### src/rtl/onehot_strobe_decoder_pkg.sv
// Shared types and width helpers for the one-hot strobe decoder.
package onehot_strobe_decoder_pkg;

  typedef enum logic [0:0] {
    StIdle,
    StStrobe
  } state_e;

  localparam int unsigned DefaultSelW = 3;

  // One-hot output width implied by a code width.
  function automatic int unsigned onehot_width(int unsigned sel_w);
    return 1 << sel_w;
  endfunction

endpackage

### src/rtl/onehot_strobe_decoder_fifo.sv
// Synchronous code FIFO: push/pop with occupancy count and combinational head.
module strobe_code_fifo #(
  parameter int unsigned SEL_W = 3,
  parameter int unsigned DEPTH = 4
) (
  input  logic                       clk,
  input  logic                       rst_n,
  input  logic                       push,
  input  logic [SEL_W-1:0]           push_code,
  input  logic                       pop,
  output logic [SEL_W-1:0]           head,
  output logic [$clog2(DEPTH+1)-1:0] count
);

  localparam int unsigned PtrW = $clog2(DEPTH);
  localparam int unsigned CntW = $clog2(DEPTH + 1);

  logic [SEL_W-1:0] mem_q [DEPTH];
  logic [PtrW-1:0]  wr_ptr_q, rd_ptr_q;
  logic [CntW-1:0]  count_q, count_d;

  always_comb begin
    count_d = count_q;
    unique case ({push, pop})
      2'b10:   count_d = count_q + CntW'(1);
      2'b01:   count_d = count_q - CntW'(1);
      default: count_d = count_q;
    endcase
  end

  // DEPTH is a power of two, so pointer overflow is the modulo wrap.
  always_ff @(posedge clk or negedge rst_n) begin
    if (!rst_n) begin
      wr_ptr_q <= '0;
      rd_ptr_q <= '0;
      count_q  <= '0;
    end else begin
      if (push) wr_ptr_q <= wr_ptr_q + PtrW'(1);
      if (pop)  rd_ptr_q <= rd_ptr_q + PtrW'(1);
      count_q <= count_d;
    end
  end

  always_ff @(posedge clk) begin
    if (push) mem_q[wr_ptr_q] <= push_code;
  end

  assign head  = mem_q[rd_ptr_q];
  assign count = count_q;

endmodule

### src/rtl/onehot_strobe_decoder.sv
// Decodes buffered channel codes into one-hot strobes held for HOLD cycles each.
module onehot_strobe_decoder
  import onehot_strobe_decoder_pkg::*;
#(
  parameter int unsigned SEL_W = DefaultSelW,
  parameter int unsigned OUT_W = onehot_width(SEL_W),
  parameter int unsigned DEPTH = 4,
  parameter int unsigned HOLD  = 2
) (
  input  logic             clk,
  input  logic             rst_n,
  input  logic             en,
  input  logic             code_valid,
  input  logic [SEL_W-1:0] code,
  output logic             code_ready,
  output logic [OUT_W-1:0] y,
  output logic             strobe_done,
  output logic             busy
);

  localparam int unsigned CntW  = $clog2(DEPTH + 1);
  localparam int unsigned HoldW = (HOLD > 1) ? $clog2(HOLD) : 1;
  localparam logic [HoldW-1:0] HoldLoad = HoldW'(HOLD - 1);

  if (OUT_W != onehot_width(SEL_W) || DEPTH < 2 || (DEPTH & (DEPTH - 1)) != 0 || HOLD < 1)
  begin : g_bad_params
    $error("onehot_strobe_decoder: illegal parameter combination");
  end

  state_e           state_q, state_d;
  logic [HoldW-1:0] hold_q, hold_d;
  logic [OUT_W-1:0] y_q, y_d;
  logic             done_q, done_d;
  logic             push, pop;
  logic [SEL_W-1:0] head;
  logic [CntW-1:0]  count;

  // A full FIFO refuses pushes even when a pop frees a slot this cycle.
  assign code_ready = en && (count < CntW'(DEPTH));
  assign push       = code_valid && code_ready;

  strobe_code_fifo #(
    .SEL_W (SEL_W),
    .DEPTH (DEPTH)
  ) u_fifo (
    .clk       (clk),
    .rst_n     (rst_n),
    .push      (push),
    .push_code (code),
    .pop       (pop),
    .head      (head),
    .count     (count)
  );

  always_comb begin
    state_d = state_q;
    hold_d  = hold_q;
    y_d     = y_q;
    done_d  = 1'b0;
    pop     = 1'b0;
    if (!en) begin
      // Drop the in-flight strobe; queued codes stay in the FIFO.
      state_d = StIdle;
      hold_d  = '0;
      y_d     = '0;
    end else begin
      unique case (state_q)
        StIdle: begin
          if (count != '0) begin
            pop     = 1'b1;
            y_d     = OUT_W'(1) << head;
            hold_d  = HoldLoad;
            done_d  = (HoldLoad == '0);
            state_d = StStrobe;
          end else begin
            y_d = '0;
          end
        end
        StStrobe: begin
          if (hold_q != '0) begin
            hold_d = hold_q - HoldW'(1);
            done_d = (hold_q == HoldW'(1));
          end else if (count != '0) begin
            // Back-to-back reload so the output never dips to zero between codes.
            pop    = 1'b1;
            y_d    = OUT_W'(1) << head;
            hold_d = HoldLoad;
            done_d = (HoldLoad == '0);
          end else begin
            y_d     = '0;
            state_d = StIdle;
          end
        end
      endcase
    end
  end

  always_ff @(posedge clk or negedge rst_n) begin
    if (!rst_n) begin
      state_q <= StIdle;
      hold_q  <= '0;
      y_q     <= '0;
      done_q  <= 1'b0;
    end else begin
      state_q <= state_d;
      hold_q  <= hold_d;
      y_q     <= y_d;
      done_q  <= done_d;
    end
  end

  assign y           = y_q;
  assign strobe_done = done_q;
  assign busy        = (state_q != StIdle) || (count != '0);

endmodule

### config.mk
export PLATFORM = ihp-sg13g2
export DESIGN_NAME = onehot_strobe_decoder
export DESIGN_NICKNAME = d
export VERILOG_FILES = /design/src/rtl/onehot_strobe_decoder_pkg.sv /design/src/rtl/onehot_strobe_decoder_fifo.sv /design/src/rtl/onehot_strobe_decoder.sv
export SDC_FILE = /design/constraint.sdc
export NUM_CORES = 1
export LEC_CHECK = 0
export BUFFER_PORTS_ARGS = -buffer_cell sg13g2_buf_2
export CAP_MARGIN = 25
export CORE_MARGIN = 35
export CORE_UTILIZATION = 49
export DETAILED_ROUTE_END_ITERATION = 8
export PLACE_DENSITY = 0.72
export SLEW_MARGIN = 20
export SYNTH_ARGS = -nofsm -noshare
export SYNTH_HDL_FRONTEND = slang
export SYNTH_HIERARCHICAL = 1
export SYNTH_SLANG_ARGS = --single-unit
### constraint.sdc
create_clock -name clk -period 2.1 [get_ports clk]
set_input_delay 0.42 -clock clk [delete_from_list [all_inputs] [get_ports clk]]
set_output_delay 0.42 -clock clk [all_outputs]
set_load 0.02 [all_outputs]
---- Yosys cells after proc, flatten, opt, wreduce, memory -nomap -nowiden ----
Memories as Yosys holds them, arrays and structs flattened.
Index checks and enable logic that the tools add are counted.
cells by class
  add/subtract/negate cells ............... 5
  multiply operators ...................... 0
  divide/modulo/power cells ............... 0
  magnitude comparators ................... 1
  equal/unequal tests ..................... 4
  shift operators ......................... 1
  mux-type cells .......................... 21
  bitwise logic cells ..................... 1
  reduce and logical (&&, ||, !) cells .... 5
operators by type and width
  cell                                                 count
  2-to-1 mux 8 bit                                     3
  one-hot mux 8 bit (2 select lines)                   1
  2-to-1 mux 1 bit                                     12
  one-hot mux 1 bit (2 select lines)                   4
  << shifter 1 x 3 -> 8 bit, first input constant      1
  != test 3 bit, second input constant                 2
  one-hot mux 3 bit (2 select lines)                   1
  adder 2 x 1 -> 2 bit, second input constant          2
  adder 3 x 1 -> 3 bit, second input constant          1
  < comparator 3 bit, second input constant            1
  nonzero test 3 bit                                   1
  subtractor 3 x 1 -> 3 bit, second input constant     1
  equality test 2 x 1 -> 1 bit, second input constant  1
  equality test 2 bit, second input constant           1
  logical AND 1 bit                                    2
  nonzero test 2 bit                                   1
  logical OR 1 bit                                     1
  inverter 1 bit                                       1
  subtractor 1 bit, second input constant              1
word-level totals
  register bits after elaboration ......... 18
  latch bits .............................. 0
  bits in writable memories ............... 12
  memory bits (read-only) ................. 0
  input bits .............................. 7
  output and inout bits ................... 11
  logic and storage cells ................. 46
  memories kept ........................... 1
memories
  name          depth  width  rd ports  clocked after Yosys merged registers in  wr ports  line                              source
  u_fifo.mem_q  4      3      1         0                                        1         onehot_strobe_decoder_fifo.sv:18  logic [SEL_W-1:0] mem_q [DEPTH];

---- Depth between registers and ports, before layout ----
Gate-level depths: netlist of run 1.
  word-level depth ........................ 7
  depth in mapped cells ................... 6

---- Modules after synthesis ----
The synthesis of run 1 kept the hierarchy.
modules (own cells, without submodules)
  module                 times used  cells an instance  area an instance (um^2)  seq. area each (um^2)
  strobe_code_fifo       1           58                 1545.8                   930.8
  onehot_strobe_decoder  1           46                 852.8                    538.9

---- Worst setup path after synthesis of run 1 ----
Ideal clock, no wire load.
  kind .................................... input to register
  start ................................... input port en
  end ..................................... memory u_fifo.mem_q[0][0]
  library setup time ...................... 0.122 ns
  arrival ................................. 1.195 ns
  data required time ...................... 1.978 ns
  setup slack ............................. 0.784 ns
  stages .................................. 6
  path through ............................ nor2b_1 > and2_1 > buf_8 > inv_2 > nor3_2 > mux2_1
on the way
  word-level cells in the longest chain between the ends .. 4
RTL lines
  item                                    line                              source
  start: declaration                      onehot_strobe_decoder.sv:12       input logic en,
  logical AND 1 bit                       onehot_strobe_decoder.sv:39       assign code_ready = en && (count < CntW'(DEPTH));
  logical AND 1 bit                       onehot_strobe_decoder.sv:40       assign push = code_valid && code_ready;
  named net push                          onehot_strobe_decoder.sv:34       logic push, pop;
  2-to-1 mux 1 bit                        onehot_strobe_decoder_fifo.sv:45  if (push) mem_q[wr_ptr_q] <= push_code;
  2-to-1 mux 1 bit (not written as such)  onehot_strobe_decoder_fifo.sv:45
  end: declaration                        onehot_strobe_decoder_fifo.sv:18
The timed path passes the listed nets, and every way through them passes these cells.

---- Worst setup path in the final report of run 1 ----
  start ................................... register u_fifo.count_q[1] (netlist: u_fifo/count[1])
  end ..................................... output port busy
on the way
  word-level cells in the longest chain between the ends .. 2
RTL lines
  item                      line                              source
  start: declaration        onehot_strobe_decoder_fifo.sv:20  logic [CntW-1:0] count_q, count_d;
  start signal: assignment  onehot_strobe_decoder_fifo.sv:40  count_q <= count_d;
  nonzero test 3 bit        onehot_strobe_decoder.sv:114      assign busy = (state_q != StIdle) || (count != '0);
  logical OR 1 bit          onehot_strobe_decoder.sv:114
  end: declaration          onehot_strobe_decoder.sv:18       output logic busy
Every way passes these cells.

==> results of run 1 <==
-- kinds of logic after synthesis --
| family | share of synthesized area [%] |
|---|---|
| AO/OA/AOI/OAI | 3.478 |
| AND/OR/NAND/NOR | 13.99 |
| other | 0.3026 |
| XOR/XNOR | 4.236 |
| multiplexers | 14.60 |
| flip-flops | 61.27 |
| buffers and inverters | 2.118 |
-- worst max-delay path by stage --
| stage | end | slack (ps) |
|---|---|---|
| floorplan | u_fifo/mem_q[0][0]$_DFFE_PP_ | 780 |
| global placement | u_fifo/mem_q[1][0]$_DFFE_PP_ | 710 |
| detailed placement | u_fifo/mem_q[1][0]$_DFFE_PP_ | 690 |
| CTS | busy | 830 |
| global route | busy | 780 |
| finish | busy | 840 |
-- layer usage --
layer | up-vias | track usage (%)
Metal1 | 453 | -
Metal2 | 364 | 5.804
Metal3 | 0 | 4.910
Metal4 | 0 | 0
Metal5 | - | 0
-- stage by stage --
stage	total power [mW]	area, sq um
6_report	1.994	2763
5_1_grt	2.096	2763
4_1_cts	2.013	2763
3_5_place_dp	1.719	2622
3_3_place_gp	1.706	2622
2_1_floorplan	1.588	2478
-- flip-flops by register name (all words and copies together) (netlist names) --
| register | cells |
|---|---|
| hold_q | 1 |
| state_q | 1 |
| strobe_done | 1 |
| u_fifo/count | 3 |
| u_fifo/mem_q | 12 |
| u_fifo/rd_ptr_q | 2 |
| u_fifo/wr_ptr_q | 2 |
| y | 8 |
-- area by class of cell --
| cell class | instances | area share (%) |
|---|---|---|
| Tie cell | 12 | 3.152 |
| Inverter | 2 | 0.6566 |
| Clock buffer | 9 | 4.728 |
| Timing Repair Buffer | 20 | 6.369 |
| Sequential cell | 30 | 53.18 |
| Clock inverter | 2 | 0.3940 |
| Multi-Input combinational cell | 69 | 31.52 |
-- power groups by stage --
stage	logic, mW	registers, mW	clock network, mW
4_1_cts	0.488	1.23	0.300
3_3_place_gp	0.479	1.23	0
2_1_floorplan	0.372	1.22	0
3_5_place_dp	0.485	1.23	0
6_report	0.478	1.22	0.292
5_1_grt	0.528	1.24	0.323
-- critical path, stage by stage (launching register included) --
cell	delay [ps]
dfrbpq_1	200
or3_1	210
or2_1	120
buf_2	100
-- Yosys cell counts --
library cell | n | area share (%)
nand2_1 | 14 | 4.2
buf_2 | 1 | 0.38
dfrbpq_1 | 30 | 61
and2_1 | 2 | 0.76
or3_2 | 1 | 0.61
o21ai_1 | 8 | 3.0
nor3_2 | 1 | 0.68
or3_1 | 1 | 0.53
mux4_1 | 3 | 4.8
inv_2 | 1 | 0.30
nor2_1 | 4 | 1.2
inv_4 | 1 | 0.45
a22oi_1 | 1 | 0.45
xnor2_1 | 4 | 2.4
nand3b_1 | 4 | 2.1
or2_1 | 1 | 0.38
buf_8 | 1 | 0.98
tiehi | 1 | 0.30
nor2b_1 | 4 | 1.5
mux2_1 | 13 | 9.8
nor2_2 | 1 | 0.45
xor2_1 | 3 | 1.8
nand3_1 | 4 | 1.5
==> metrics.yaml, run 1 <==
layoutNonFillerInstCount: 144
status: "complete, no violations"
pre_cts_ws_ps: 691.2
grt_usage_pct: 2.660
fin_setup_tns_ps: 0
clock_path_buffers: 2
die_area_sq_um: 19590
final.setup.worst_slack_ps: 842.8
die-height_um: 140.0
wl_um: 3620
diodes: 0
hp-class: "reg -> reg"
whs_path_depth: 2
grt_first_pass_wirelength_um: 5601
die_w_um: 140.0
grt_start_max_net_pins: 9
p_per_area_nw_per_um2: 721.4
cts-resized-gates: 0
r2r_end: "u_fifo/count[1]$_DFFE_PN0P_"
wl_metal2_um: 1914
postCtsSetupBuffers: 0
switching_share_pct: 22.71
grt_overflow: 0
rows: 17
dp_cells: 133
combPwrFrac_pct: 24.0
setup_violations: 0
path_class: "reg -> out"
drive_gt1_share_pct: 21.53
cts_num_sinks: 30
layout_commonest_cell: "dfrbpq_1"
power_leakage_nw: 117.2
cts_buffers: 9
dp_hpwl_um: 2901
insertion_delay_ps: 210
grt_pass1_vias: 929
crit_path_start_kind: "flip-flop"
end_kind: "output pin"
power_switching_mw: 0.4528
crit_arrival_ps: 840
core_area_sq_um: 4473
dr_wl_metal3_um: 1706
hp-start: "y[4]$_DFFE_PN0P_"
ys_warn_count: 4
hold-path-endpoint: "y[4]$_DFFE_PN0P_"
grt_setup_unrepaired: "false"
cts_tree: "built"
nets: 151
synth_area_per_cell_sq_um: 23.06
cts_hold_buf: 0
yosysSeqAreaShare_pct: 61.27
finalCoreUtilization_pct: 61.79
worst_pin_slew_ps: 240.6
fanout_violations: 0
netlist_area_sq_um: 2399
via_per_inst: 5.674
r2r_cells: 6
critPathMaxFanout: 5
synth_cell_types: 23
finalHoldViolCount: 0
skew_ps: 4.357
seqCellArea_sq_um: 1470
period_share_pct: 59.87
cts-root-buf: "buf_4"
n_fill_cell: 244
fmax_mhz: 795.4
io_buffers: 17
fin_hold_ws_ps: 283.6
slew_headroom_pct: 90.40
vias: 817
antenna_found_initial: 0
gp_congestion: 0.4857
start_util_pct: 53.63
drc: 0
route.metal4.wl_um: 0
seqPwrFrac_pct: 61.4
reg2reg_from: "u_fifo/count[1]$_DFFE_PN0P_"
layout_common_cells: "dfrbpq_1, buf_2, nand2_1"
clk_pin_slew_ps: 30
ys_ff_latch: 30
top_layer: "Metal3"
required_ps: 1680
detail-route-antenna-nets: 0
drt_iter0_drc: 18
multi_input_area_sq_um: 870.9
post-route-min-period_ps: 1257
clockPowerShare_pct: 14.6
internal_power_mw: 1.541
nWellTaps: 0
htree_levels: 3
syn_inst: 104
slew_violations: 0
cp-startpoint: "u_fifo/count[1]$_DFFE_PN0P_"
vdd_drop_max_mv: 5.829
maxCapViolations: 0
wl_per_cell_um: 25.14
regToRegSetupSlack_ps: 940
io_pins: 18
dr.pass1.iters: 2
area_growth_pct: 15.20
No activity file was read; power rests on OpenSTA's default activity.
==> inputs of run 2 (changes only) <==
Clock period 2.1 ns to 1.24 ns, I/O delays scaled along.
==> run 2 against run 1 <==
Net effect:
- clock skew grew 0.91 ps
- combinational power grew 73%
- worst setup slack lost 730 ps
- hold slack lost 45 ps
- sequential cell count is the same
- highest routed layer is now Metal4
- critical path depth grew 3
==> metrics.yaml, run 2 (synthesis results as in run 1) <==
status: "complete, no violations"
start_util_pct: 53.63  # unchanged
via_per_inst: 5.707  # +0.58%
power_leakage_nw: 119.8  # +2.2%
detail-route-antenna-nets: 0  # unchanged
dr.pass1.iters: 4  # +2
end_kind: "flip-flop"
setup_violations: 0  # unchanged
clockPowerShare_pct: 14.5  # about the same
die_w_um: 140.0  # unchanged
fin_setup_tns_ps: 0  # unchanged
post-route-min-period_ps: 1123
combPwrFrac_pct: 24.4  # +0.4 points
vias: 856  # +4.8%
grt_start_max_net_pins: 9  # unchanged
drive_gt1_share_pct: 20.67  # -0.86 points
design_area_sq_um: 2807  # +1.6%
worstPathCellList: "or3_1, nand2_1, nor2b_1, nor2b_1, mux2_1, xor2_1"
critPathMaxStageDelay_ps: 210  # about the same
io_pins: 18  # unchanged
wl_um: 3747  # +3.5%
dp_hpwl_um: 2885  # -0.55%
htree_levels: 3  # unchanged
hp-class: "in -> async"
grt_overflow: 0  # unchanged
die_area_sq_um: 19590  # unchanged
fanout_violations: 0  # unchanged
cpMostUsedCell: "nor2b_1"
postCtsSetupBuffers: 0  # unchanged
maxCapViolations: 0  # unchanged
drt_iter0_drc: 46  # +28
nWellTaps: 0  # unchanged
vdd_drop_max_mv: 6.737  # +16%
internal_power_mw: 2.617  # +70%
top_register: "u_fifo/mem_q"
wl_metal2_um: 2020  # +5.5%
clock_path_buffers: 2  # unchanged
core_area_sq_um: 4473  # unchanged
grt_setup_unrepaired: "false"
grt_pass1_vias: 870  # -6.4%
power_switching_mw: 0.7792  # +72%
cts_buffers: 9  # unchanged
n_fill_cell: 227  # -7.0%
cts_hold_buf: 0  # unchanged
cp_num_buf_inv: 0  # -1
skew_ps: 5.270  # +0.9129 ps
crit_arrival_ps: 1210  # +370 ps
grt_first_pass_wirelength_um: 5702  # +1.8%
layout_commonest_cell: "dfrbpq_1"
critPathMaxFanout: 5  # unchanged
place_area_sq_um: 2665  # +1.7%
path_class: "reg -> reg"
period_share_pct: 90.60
cts_num_sinks: 30  # unchanged
worst_pin_slew_ps: 211.0  # -29.68 ps
grt_usage_pct: 2.786  # +0.13 points
layout_common_cells: "dfrbpq_1, buf_2, nand2_1"
seqCellArea_sq_um: 1470  # unchanged
slew_violations: 0  # unchanged
io_buffers: 17  # unchanged
wl_per_cell_um: 24.98  # -0.63%
slew_headroom_pct: 91.59  # +1.2 points
clk_pin_slew_ps: 40  # about the same
cts-resized-gates: 0  # unchanged
drc: 0  # unchanged
path_delay_family: "simple AND/OR/NAND/NOR gates"
cp_slowest_cell: "dfrbpq_1"
nets: 157  # +4.0%
seqPwrFrac_pct: 61.1  # -0.3 points
dr_wl_metal3_um: 1689  # -1.0%
antenna_found_initial: 0  # unchanged
insertion_delay_ps: 220  # about the same
largest_reg_flops: 12  # unchanged
required_ps: 1330  # -350 ps
route.metal4.wl_um: 37  # +37 um
fmax_mhz: 890.1
die-height_um: 140.0  # unchanged
crit_path_start_kind: "flip-flop"
multi_input_area_sq_um: 870.9  # unchanged
cts_tree: "built"
finalHoldViolCount: 0  # unchanged
p_per_area_nw_per_um2: 1210  # +68%
area_growth_pct: 17.02
cts-root-buf: "buf_4"
rows: 17  # unchanged
diodes: 0  # unchanged
gp_congestion: 0.4807  # -1.0%
switching_share_pct: 22.94  # +0.23 points
[run 2: power by group through the flow]
stage	Combinational [mW]	Sequential (mW)	Clock [mW]
after floorplan	0.630	2.06	0
after detailed placement	0.828	2.09	0
after CTS	0.840	2.08	0.509
after global routing	0.901	2.11	0.552
final	0.829	2.08	0.492
after global placement	0.821	2.08	0
[run 2: through the flow]
stage               hold WS, ps  power [mW]  util [%]  setup WS, ps  instances
finish                    238.6       3.396     62.76         116.5        150
global route              224.6       3.567     62.76         18.47        150
CTS                       230.0       3.428     62.76         131.5        150
detailed placement        274.7       2.920     59.59         93.03        139
global placement          270.3       2.899     59.59         91.30        139
floorplan                 268.7       2.690         -         95.63        115
[run 2: worst paths after layout]
path / from / to / slack (ps) / depth (start not counted)
worst max-delay path: u_fifo/count[1]$_DFFE_PN0P_ / u_fifo/count[1]$_DFFE_PN0P_ / 120 / 6
worst min-delay path: rst_n / state_q$_DFF_PN0_ / 240 / 1
worst max register to register: u_fifo/count[1]$_DFFE_PN0P_ / u_fifo/count[1]$_DFFE_PN0P_ / 120 / 6
worst min register to register: y[1]$_DFFE_PN0P_ / y[1]$_DFFE_PN0P_ / 280 / 2
max in group asynchronous: rst_n / y[0]$_DFFE_PN0P_ / 720 / 2
min in group clk: code[2] / u_fifo/mem_q[3][2]$_DFFE_PP_ / 240 / 2
[run 2: cell type report]
class                           instances  share of cell area [%]
Clock buffer                            9                   4.654
Clock inverter                          2                  0.3878
Inverter                                2                  0.6464
Multi-Input combinational cell         69                   31.03
Sequential cell                        30                   52.36
Tie cell                               12                   3.103
Timing Repair Buffer                   26                   7.822
[run 2: worst register-to-register path: stages (launching register included)]
cell and delay [ps]:
dfrbpq_1 210, or3_1 160, nand2_1 90, nor2b_1 110, nor2b_1 180, mux2_1 130, xor2_1 110
[run 2: routing by layer]
| metal | part of all wire, % | GRT usage, % |
|---|---|---|
| Metal2 | 54 | 6.978 |
| Metal3 | 45 | 4.427 |
| Metal4 | 0.99 | 0 |
| Metal5 | 0 | 0 |
==> inputs of run 3 (changes only) <==
Clock period 1.24 ns to 1.13 ns, I/O delays scaled along.
==> run 3 against run 2 <==
Net effect:
- hold slack worse by 19 ps
- global-route usage hardly changed
- first-iteration DRC count is 48% lower
- largest power group unchanged
- sequential share of layout area is 1.1 points lower
==> metrics.yaml, run 3 (synthesis results as in run 1) <==
status: "complete, no violations"
grt_first_pass_wirelength_um: 5832  # +2.3%
detail-route-antenna-nets: 0  # unchanged
cts_hold_buf: 0  # unchanged
gp_congestion: 0.4824  # +0.35%
finalHoldViolCount: 0  # unchanged
wl_metal2_um: 2138  # +5.8%
clockPowerShare_pct: 14.5  # about the same
vdd_drop_max_mv: 10.92  # +62%
rows: 17  # unchanged
grt_start_max_net_pins: 9  # unchanged
post-route-min-period_ps: 1079
power_switching_mw: 0.8721  # +12%
io_buffers: 17  # unchanged
dp_hpwl_um: 3002  # +4.0%
fin_setup_tns_ps: 0  # unchanged
required_ps: 900  # -430 ps
route.metal4.wl_um: 10  # -73%
core_area_sq_um: 4473  # unchanged
nets: 163  # +3.8%
diodes: 0  # unchanged
crit_cells: 4  # -2
n_fill_cell: 222  # -2.2%
area_growth_pct: 19.82
cts_num_sinks: 30  # unchanged
skew_ps: 5.085  # -0.1850 ps
finalCoreUtilization_pct: 64.26  # +1.5 points
grt_setup_unrepaired: "false"
combPwrFrac_pct: 25.3  # +0.9 points
top_register: "u_fifo/mem_q"
setup_violations: 0  # unchanged
slew_violations: 0  # unchanged
worst_pin_slew_ps: 217.4  # +6.444 ps
cts-root-buf: "buf_4"
worstPathCellList: "or3_1, buf_2, or2_1, buf_8"
die_w_um: 140.0  # unchanged
path_delay_family: "simple AND/OR/NAND/NOR gates"
pre_cts_ws_ps: -18.33  # -111.4 ps
grt_pass1_vias: 907  # +4.3%
largest_reg_flops: 12  # unchanged
cp_num_buf_inv: 2  # +2
die-height_um: 140.0  # unchanged
maxCapViolations: 0  # unchanged
fmax_mhz: 926.9
power_leakage_nw: 115.3  # -3.7%
final.setup.worst_slack_ps: 51.17  # -65.37 ps
cp-startpoint: "u_fifo/count[1]$_DFFE_PN0P_"
die_area_sq_um: 19590  # unchanged
drc: 0  # unchanged
slew_headroom_pct: 91.33  # -0.26 points
r2r_cells: 3  # -3
cp_slowest_cell: "dfrbpq_2"
grt_overflow: 0  # unchanged
internal_power_mw: 2.916  # +11%
p_per_area_nw_per_um2: 1318  # +8.9%
crit_arrival_ps: 850  # -360 ps
critPathMaxStageDelay_ps: 190  # -20 ps
dr.pass1.iters: 3  # -1
grt_usage_pct: 2.796  # +0.010 points
clock_path_buffers: 2  # unchanged
hp-start: "code[0]"
seqPwrFrac_pct: 60.2  # -0.9 points
reg2reg_from: "u_fifo/rd_ptr_q[0]$_DFFE_PN0P_"
clk_pin_slew_ps: 40  # about the same
vias: 877  # +2.5%
end_kind: "output pin"
layout_commonest_cell: "dfrbpq_1"
drive_gt1_share_pct: 23.08  # +2.4 points
antenna_found_initial: 0  # unchanged
whs_path_depth: 2
wl_per_cell_um: 24.65  # -1.3%
insertion_delay_ps: 220  # about the same
io_pins: 18  # unchanged
htree_levels: 3  # unchanged
fanout_violations: 0  # unchanged
via_per_inst: 5.622  # -1.5%
wl_um: 3845  # +2.6%
cts_tree: "built"
path_class: "reg -> out"
drt_iter0_drc: 24  # -48%
period_share_pct: 95.47
cts_buffers: 9  # unchanged
start_util_pct: 53.63  # unchanged
fin_hold_ws_ps: 219.4  # -19.16 ps
critPathMaxFanout: 3  # -2
dr_wl_metal3_um: 1696  # +0.41%
layout_common_cells: "dfrbpq_1, buf_2, nand2_1"
switching_share_pct: 23.02  # +0.073 points
crit_path_start_kind: "flip-flop"
nWellTaps: 0  # unchanged
hp-class: "in -> reg"
==> run 3: changes by cell type in the layout (fill, tap and decap cells not counted), sizes merged <==
cell | before | now
buf | 35 | 41
==> run 3: final timing paths <==
kind | endpoint | slack (ps)
max | busy | 50
min in group asynchronous | u_fifo/count[2]$_DFFE_PN0P_ | 260
max in group asynchronous | strobe_done$_DFF_PN0_ | 580
min reg2reg | y[1]$_DFFE_PN0P_ | 280
min | u_fifo/mem_q[1][0]$_DFFE_PP_ | 220
max reg2reg | y[3]$_DFFE_PN0P_ | 70
==> run 3: layer usage <==
layer	GRT usage, %	up-vias	share of wire, %
Metal4	0	0	0.26
Metal5	0	-	0
Metal2	6.640	398	56
Metal1	-	477	-
Metal3	4.731	2	44
==> run 3: worst register-to-register path: cells and delay by family, from the launching register on <==
family           cells  stage delay (ps)
multiplexers         1              290
AO/OA/AOI/OAI        1              140
AND/OR/NAND/NOR      1              190
flip-flops           1              310
==> run 3: cell type report <==
type	instances	area [sq um]	area share, %
tie	12	87.09	3.030
sequential	30	1473	51.26
clock inverter	2	10.89	0.3788
multi-input combinational	69	870.9	30.30
timing repair buffer	32	283.0	9.848
inverter	2	18.14	0.6313
clock buffer	9	130.6	4.545
==> run 3: what timing repair did <==
action,in CTS,in global routing
gates resized for setup,1,3
endpoints found under the setup margin,1,1
pin swaps,0,1
setup buffers,0,3
hold endpoints to repair,0,0
==> run 3: power by group through the flow <==
stage                     Combinational, mW  Sequential, mW  Clock [mW]
after global placement                0.907            2.28           0
after global routing                   1.04            2.32       0.599
after CTS                             0.925            2.29       0.562
after detailed placement              0.919            2.30           0
after floorplan                       0.691            2.26           0
final                                 0.958            2.28       0.551
==> run 3: through the flow <==
stage | instance area (sq um) | std cells | power, mW
after floorplan | 2478 | 115 | 2.952
after global placement | 2691 | 142 | 3.190
after detailed placement | 2691 | 142 | 3.217
after CTS | 2834 | 153 | 3.772
after global routing | 2874 | 156 | 3.961
final | 2874 | 156 | 3.789
